===== src/rtl/imm_pack.sv =====
// LEGv8 immediate packer: encodes D/CB/B/I-type fields into a 32-bit word behind a 2-entry output FIFO.
// Define IMM_PACK_SAT_EN to saturate out-of-range immediates instead of truncating them.
module imm_pack (
  input  logic        clk,
  input  logic        reset,
  input  logic        in_valid,
  output logic        in_ready,
  input  logic [1:0]  in_type,
  input  logic        in_load,
  input  logic [4:0]  in_rn,
  input  logic [4:0]  in_rt,
  input  logic [63:0] in_imm,
  output logic        out_valid,
  input  logic        out_ready,
  output logic [31:0] out_instr,
  output logic        out_err,
  output logic [15:0] err_count
);

  typedef enum logic [1:0] {
    T_D  = 2'd0,
    T_CB = 2'd1,
    T_B  = 2'd2,
    T_I  = 2'd3
  } imm_type_e;

`ifdef IMM_PACK_SAT_EN
  localparam logic SAT_EN = 1'b1;
`else
  localparam logic SAT_EN = 1'b0;
`endif

  logic [31:0] enc_instr;
  logic        enc_err;
  logic [8:0]  imm9;
  logic [18:0] imm19;
  logic [25:0] imm26;
  logic [11:0] imm12;

  // Range checks: a signed N-bit value fits when all bits above N-1 match the sign bit.
  always_comb begin
    enc_instr = '0;
    enc_err   = 1'b0;
    imm9      = in_imm[8:0];
    imm19     = in_imm[18:0];
    imm26     = in_imm[25:0];
    imm12     = in_imm[11:0];
    unique case (imm_type_e'(in_type))
      T_D: begin
        enc_err = !((&in_imm[63:8]) || !(|in_imm[63:8]));
        if (enc_err && SAT_EN) imm9 = in_imm[63] ? 9'h100 : 9'h0FF;
        enc_instr = {9'b111110000, in_load, 1'b0, imm9, 2'b00, in_rn, in_rt};
      end
      T_CB: begin
        enc_err = !((&in_imm[63:18]) || !(|in_imm[63:18]));
        if (enc_err && SAT_EN) imm19 = in_imm[63] ? 19'h40000 : 19'h3FFFF;
        enc_instr = {8'b10110100, imm19, in_rt};
      end
      T_B: begin
        enc_err = !((&in_imm[63:25]) || !(|in_imm[63:25]));
        if (enc_err && SAT_EN) imm26 = in_imm[63] ? 26'h2000000 : 26'h1FFFFFF;
        enc_instr = {6'b000101, imm26};
      end
      T_I: begin
        enc_err = |in_imm[63:12];
        if (enc_err && SAT_EN) imm12 = 12'hFFF;
        enc_instr = {10'b1001000100, imm12, in_rn, in_rt};
      end
      default: ;
    endcase
  end

  logic [32:0] mem_q [2];
  logic [32:0] mem_d [2];
  logic        wr_ptr_q, wr_ptr_d;
  logic        rd_ptr_q, rd_ptr_d;
  logic [1:0]  count_q, count_d;
  logic [15:0] err_cnt_q, err_cnt_d;
  logic        push, pop;

  assign in_ready  = (count_q != 2'd2);
  assign out_valid = (count_q != 2'd0);
  assign push      = in_valid && in_ready;
  assign pop       = out_valid && out_ready;
  assign out_instr = mem_q[rd_ptr_q][32:1];
  assign out_err   = mem_q[rd_ptr_q][0];
  assign err_count = err_cnt_q;

  always_comb begin
    mem_d     = mem_q;
    wr_ptr_d  = wr_ptr_q;
    rd_ptr_d  = rd_ptr_q;
    count_d   = count_q + {1'b0, push} - {1'b0, pop};
    err_cnt_d = err_cnt_q;
    if (push) begin
      mem_d[wr_ptr_q] = {enc_instr, enc_err};
      wr_ptr_d        = ~wr_ptr_q;
      if (enc_err && err_cnt_q != '1) err_cnt_d = err_cnt_q + 16'd1;
    end
    if (pop) rd_ptr_d = ~rd_ptr_q;
  end

  // Storage is cleared too so out_instr/out_err read zero straight out of reset.
  always_ff @(posedge clk or posedge reset) begin
    if (reset) begin
      mem_q     <= '{default: '0};
      wr_ptr_q  <= 1'b0;
      rd_ptr_q  <= 1'b0;
      count_q   <= '0;
      err_cnt_q <= '0;
    end else begin
      mem_q     <= mem_d;
      wr_ptr_q  <= wr_ptr_d;
      rd_ptr_q  <= rd_ptr_d;
      count_q   <= count_d;
      err_cnt_q <= err_cnt_d;
    end
  end

endmodule


===== config.mk =====
export PLATFORM = ihp-sg13g2
export DESIGN_NAME = imm_pack
export DESIGN_NICKNAME = d
export VERILOG_FILES = /design/src/rtl/imm_pack.sv
export SDC_FILE = /design/constraint.sdc
export NUM_CORES = 1
export LEC_CHECK = 0
export BUFFER_PORTS_ARGS = -buffer_cell sg13g2_buf_2
export CORE_ASPECT_RATIO = 0.5
export CORE_UTILIZATION = 45
export DETAILED_ROUTE_END_ITERATION = 6
export GPL_TIMING_DRIVEN = 0
export PLACE_DENSITY = 0.81
export SYNTH_ARGS = -nofsm -noshare
export SYNTH_HDL_FRONTEND = slang
export SYNTH_SLANG_ARGS = --single-unit

===== constraint.sdc =====
create_clock -name clk -period 3.4 [get_ports clk]
set_clock_uncertainty 0.15 [all_clocks]
set_input_delay 0.51 -clock clk [delete_from_list [all_inputs] [get_ports clk]]
set_output_delay 0.51 -clock clk [all_outputs]
set_load 0.005 [all_outputs]

==> out/results.env <==
OUTCOME='finished with violations'
FAILED_CHECKS='fanout limit'
SYNTHTOPCELLSBYAREA='dfrbpq_1 (49%), mux2_1 (16%), o21ai_1 (4.8%), mux4_1 (4.1%), nand2_1 (4.1%)'
SYNTH_TOP_AREA_SHARE_PCT=49.40
POWER-PER-CELL-AREA_nW_PER_UM2=390.2
SETUP.WORST_PATH.START='in_imm[44]'
IOS=132
SOURCE_OF_THE_WORST_REGISTER_TO_REGISTER_TIMING_PATH='count_q[0]'
MAX_CLOCK_FREQ_GHz=0.4740
RELSLEWSLACK_PCT=87.21
TIMING.MAX_CAP.VIOLATIONS=0
GRT_START_MAX_NET_PINS=17
CTS_ROOT_BUF='buf_8'
MIN_FROM='mem_q[2]'
PORTBUFFERS=130
CLK_LATENCY_NS=0.29
ROW_COUNT=25
CTSRESIZECOUNT=0
LAYOUT_MIN_CYCLE_TIME_NS=2.110
CTS_NUM_SINKS=84
SYNTH_NETS=517
ROUTEDWLPERCELL_UM=31.17
CRIT_PATH_TOP_DELAY_CELL='nand3b_1'
CRIT_CHAIN='buf_2 > nor4_1 > nand4_1 > nor2_2 > nand3_1 > a22oi_1 > nand3b_1 > buf_4 > buf_4 > buf_1 > nand4_1 > xnor2_1'
CTS_INSERTED_BUFFERS=17
WIRELENGTH_UM=19700
NUMBER_OF_UNIQUE_STANDARD_CELL_TYPES_USED_BY_SYNTHESIS=31
CORE-AREA_UM2=18140
DETAILED_ROUTE_VIA_COUNT=4140
CTS_BUFFER_DEPTH=2
GRT_ANTENNA_BEFORE_REPAIR=0
TAP-CELL-COUNT=0
FIRST_PASS_GRT_WIRE_LENGTH_UM=30070
WORSTSETUPSTARTPOINTTYPE='primary input'
DRT-PASS1-ITER-COUNT=4
YOSYS.AREA_SHARE.SIMPLE_PCT=17.75
VERTICAL_DIE_DIMENSION_UM=131.2
DRIVE_ABOVE_1_SHARE_PCT=25.79
HOLD_CLASS='reg -> reg'
FRACTION_OF_THE_CYCLE_THE_FINAL_WORST_PATH_NEEDS_PCT=62.05
WORSTPATHARRIVAL_NS=2.12
SETUP_VIOL=0
DRT_FIRST_ITER_VIOLATIONS=373
TRITONCTS_CLOCK_TREE='done'
DRC=0
RSZ0062_AT_GRT='false'
MAX_STAGE_DELAY_NS=0.22
CELL_LEAKAGE_POWER_nW=551.4
SYNTH_COMB_AREA_LEADER='multiplexers'
POSTSYNTHAREAPERCELL_UM2=19.11
SYNTH.LARGEST_AREA_CELL='dfrbpq_1'
N_ANTENNA_CELL=0
FINALPOWER_W=0.004133
NUM-FILL-CELLS=925
AREA.GROWTH.SYNTH_TO_FINAL_PCT=27.16
TOTAL_OVERFLOW_REPORTED_BY_THE_GLOBAL_ROUTER=0
POST_SYNTH_XOR_AREA_FRACTION_PCT=2.614
YS_FF_LATCH=84
SYNTH_COMPOUND_GATE_AREA_SHARE_PCT=6.772
CP_MAX_FO=8
FLOORPLAN.INITIALDENSITY_PCT=45.91
ANT_NETS=0
SYNTHESIS.AREA_UM2=8330
WORST_SETUP_HOLD_PATH_CLK_SLEW_NS=0.03
CTS_HOLD_BUFFERS=0
FIRST_GLOBAL_VIAS=4186
CRITICALPATHCATEGORY='in -> reg'
SYNTH.YOSYS.SEQ_AREA_SHARE_PCT=49.40
DETAIL_ROUTE.VIAS_PER_CELL=6.551
GR-USAGE-ALL-LAYERS_PCT=8.759
TIMING.FINAL.HOLD_VIOLATIONS=0
CRITICAL_PATH_REQUIRED_NS=3.41
DIE_OUTLINE_AREA_UM2=29840
H-TREE-DEPTH=4
POST_SYNTH_MUX_AREA_SHARE_PCT=20.02
TIGHTESTPINTRANSITION_NS=0.3207
FINAL.SETUP.TNS_NS=0
GP_CONGESTION=0.5919
FINAL_MAX_SLEW_VIOL_COUNT=0
FANOUT_VIOLATIONS=1
CRITICAL_PATH.ENDPOINT_TYPE='flop'
VDD_DROP_MAX_uV=3709
POST_SYNTH_INST_COUNT=436
FINAL_NETS=703
DP_HPWL_UM=15710
YOSYS_WARNINGS=1
CTS_POST_SETUP_BUFFERS_INSERTED=0
DIE_W_UM=227.4
-- layout make-up --
type | count | area [um2] | share of cell area [%]
clock inverter | 12 | 65.32 | 0.6166
inverter | 6 | 32.66 | 0.3083
timing repair buffer | 167 | 1448 | 13.67
clock buffer | 17 | 749.3 | 7.074
multi-input combinational | 317 | 3928 | 37.08
sequential | 84 | 4115 | 38.85
buffer | 29 | 254.0 | 2.398
-- cell usage after synthesis --
library cell,count
nor2b_1,7
nor4_2,2
nand2b_1,11
and2_1,16
and2_2,1
nand3_1,8
xnor2_1,15
nand3b_1,1
nand2_1,47
dfrbpq_1,84
o21ai_1,44
or4_1,2
buf_8,1
buf_2,7
a22oi_1,4
buf_1,19
nand4_1,25
or2_1,4
nor4_1,11
nor2_1,9
a21o_1,1
and3_1,2
and4_1,3
nor2_2,2
mux4_1,9
inv_1,6
buf_4,2
and3_2,1
nor3_1,7
mux2_1,73
a21oi_1,12
-- stage by stage --
stage | instance area, um2 | hold WS (ns) | instances | util [%] | worst slack [ns]
after floorplan | 8330 | 0.1122 | 436 | - | 1.077
after global placement | 9509 | 0.1223 | 566 | 52.41 | 0.5456
after detailed placement | 9778 | 0.1264 | 603 | 53.89 | 1.027
after CTS | 10590 | 0.1340 | 632 | 58.38 | 1.295
after global routing | 10590 | 0.1486 | 632 | 58.38 | 1.090
final | 10590 | 0.1377 | 632 | 58.38 | 1.290
-- placed cells by master, fill, tap and decap left out, types with 2 or more instances in the layout --
cell      count
buf_2       137
dfrbpq_1     84
mux2_1       73
buf_1        56
nand2_1      47
o21ai_1      44
nand4_1      25
inv_1        18
and2_1       16
buf_16       16
xnor2_1      15
a21oi_1      12
nand2b_1     11
nor4_1       11
nor2_1        9
mux4_1        9
nand3_1       8
nor2b_1       7
nor3_1        7
a22oi_1       4
or2_1         4
and4_1        3
or4_1         2
nor4_2        2
nor2_2        2
and3_1        2
buf_4         2
buf_8         2
-- worst max-delay path: cells and delay by family --
family / cells / cell delay (ns)
AND/OR/NAND/NOR: 6 / 0.94
AO/OA/AOI/OAI: 1 / 0.14
buffers and inverters: 4 / 0.44
XOR/XNOR: 1 / 0.09
-- power breakdown --
part	internal, W	switching (W)
Sequential	0.00188	0.000147
Combinational	0.000605	0.000467
Clock	0.000713	0.000316
Total	0.00320	0.000930
-- worst paths after layout --
kind                                endpoint  cells after the start  slack, ns
worst max register to register      mem_q[6]                     10       1.51
worst max-delay path            err_count[2]                     12       1.29
worst min-delay path                mem_q[2]                      2       0.14
min in group asynchronous       err_count[7]                      3       0.45
worst min register to register      mem_q[2]                      2       0.14
max in group asynchronous          mem_q[21]                      5       2.10
-- flip-flops by register name (all words and copies together) (netlist names) --
name,flops
wr_ptr_q,1
err_count,16
count_q,2
rd_ptr_q,1
mem_q,64
-- kinds of logic after synthesis --
group	count (synthesis)
buffers and inverters	35
AOI/OAI and AO/OA	61
muxes	82
DFF	84
xor gates and xnor gates	15
and+or+nand+nor	159
-- per-layer routing --
layer	GRT usage [%]	share of wire [%]	wire, um
Metal2	23.32	53	10540
Metal4	0.2359	5.8	1143
Metal3	12.66	41	8017
Metal5	0	0	0
No activity file was read; power rests on OpenSTA's default activity.
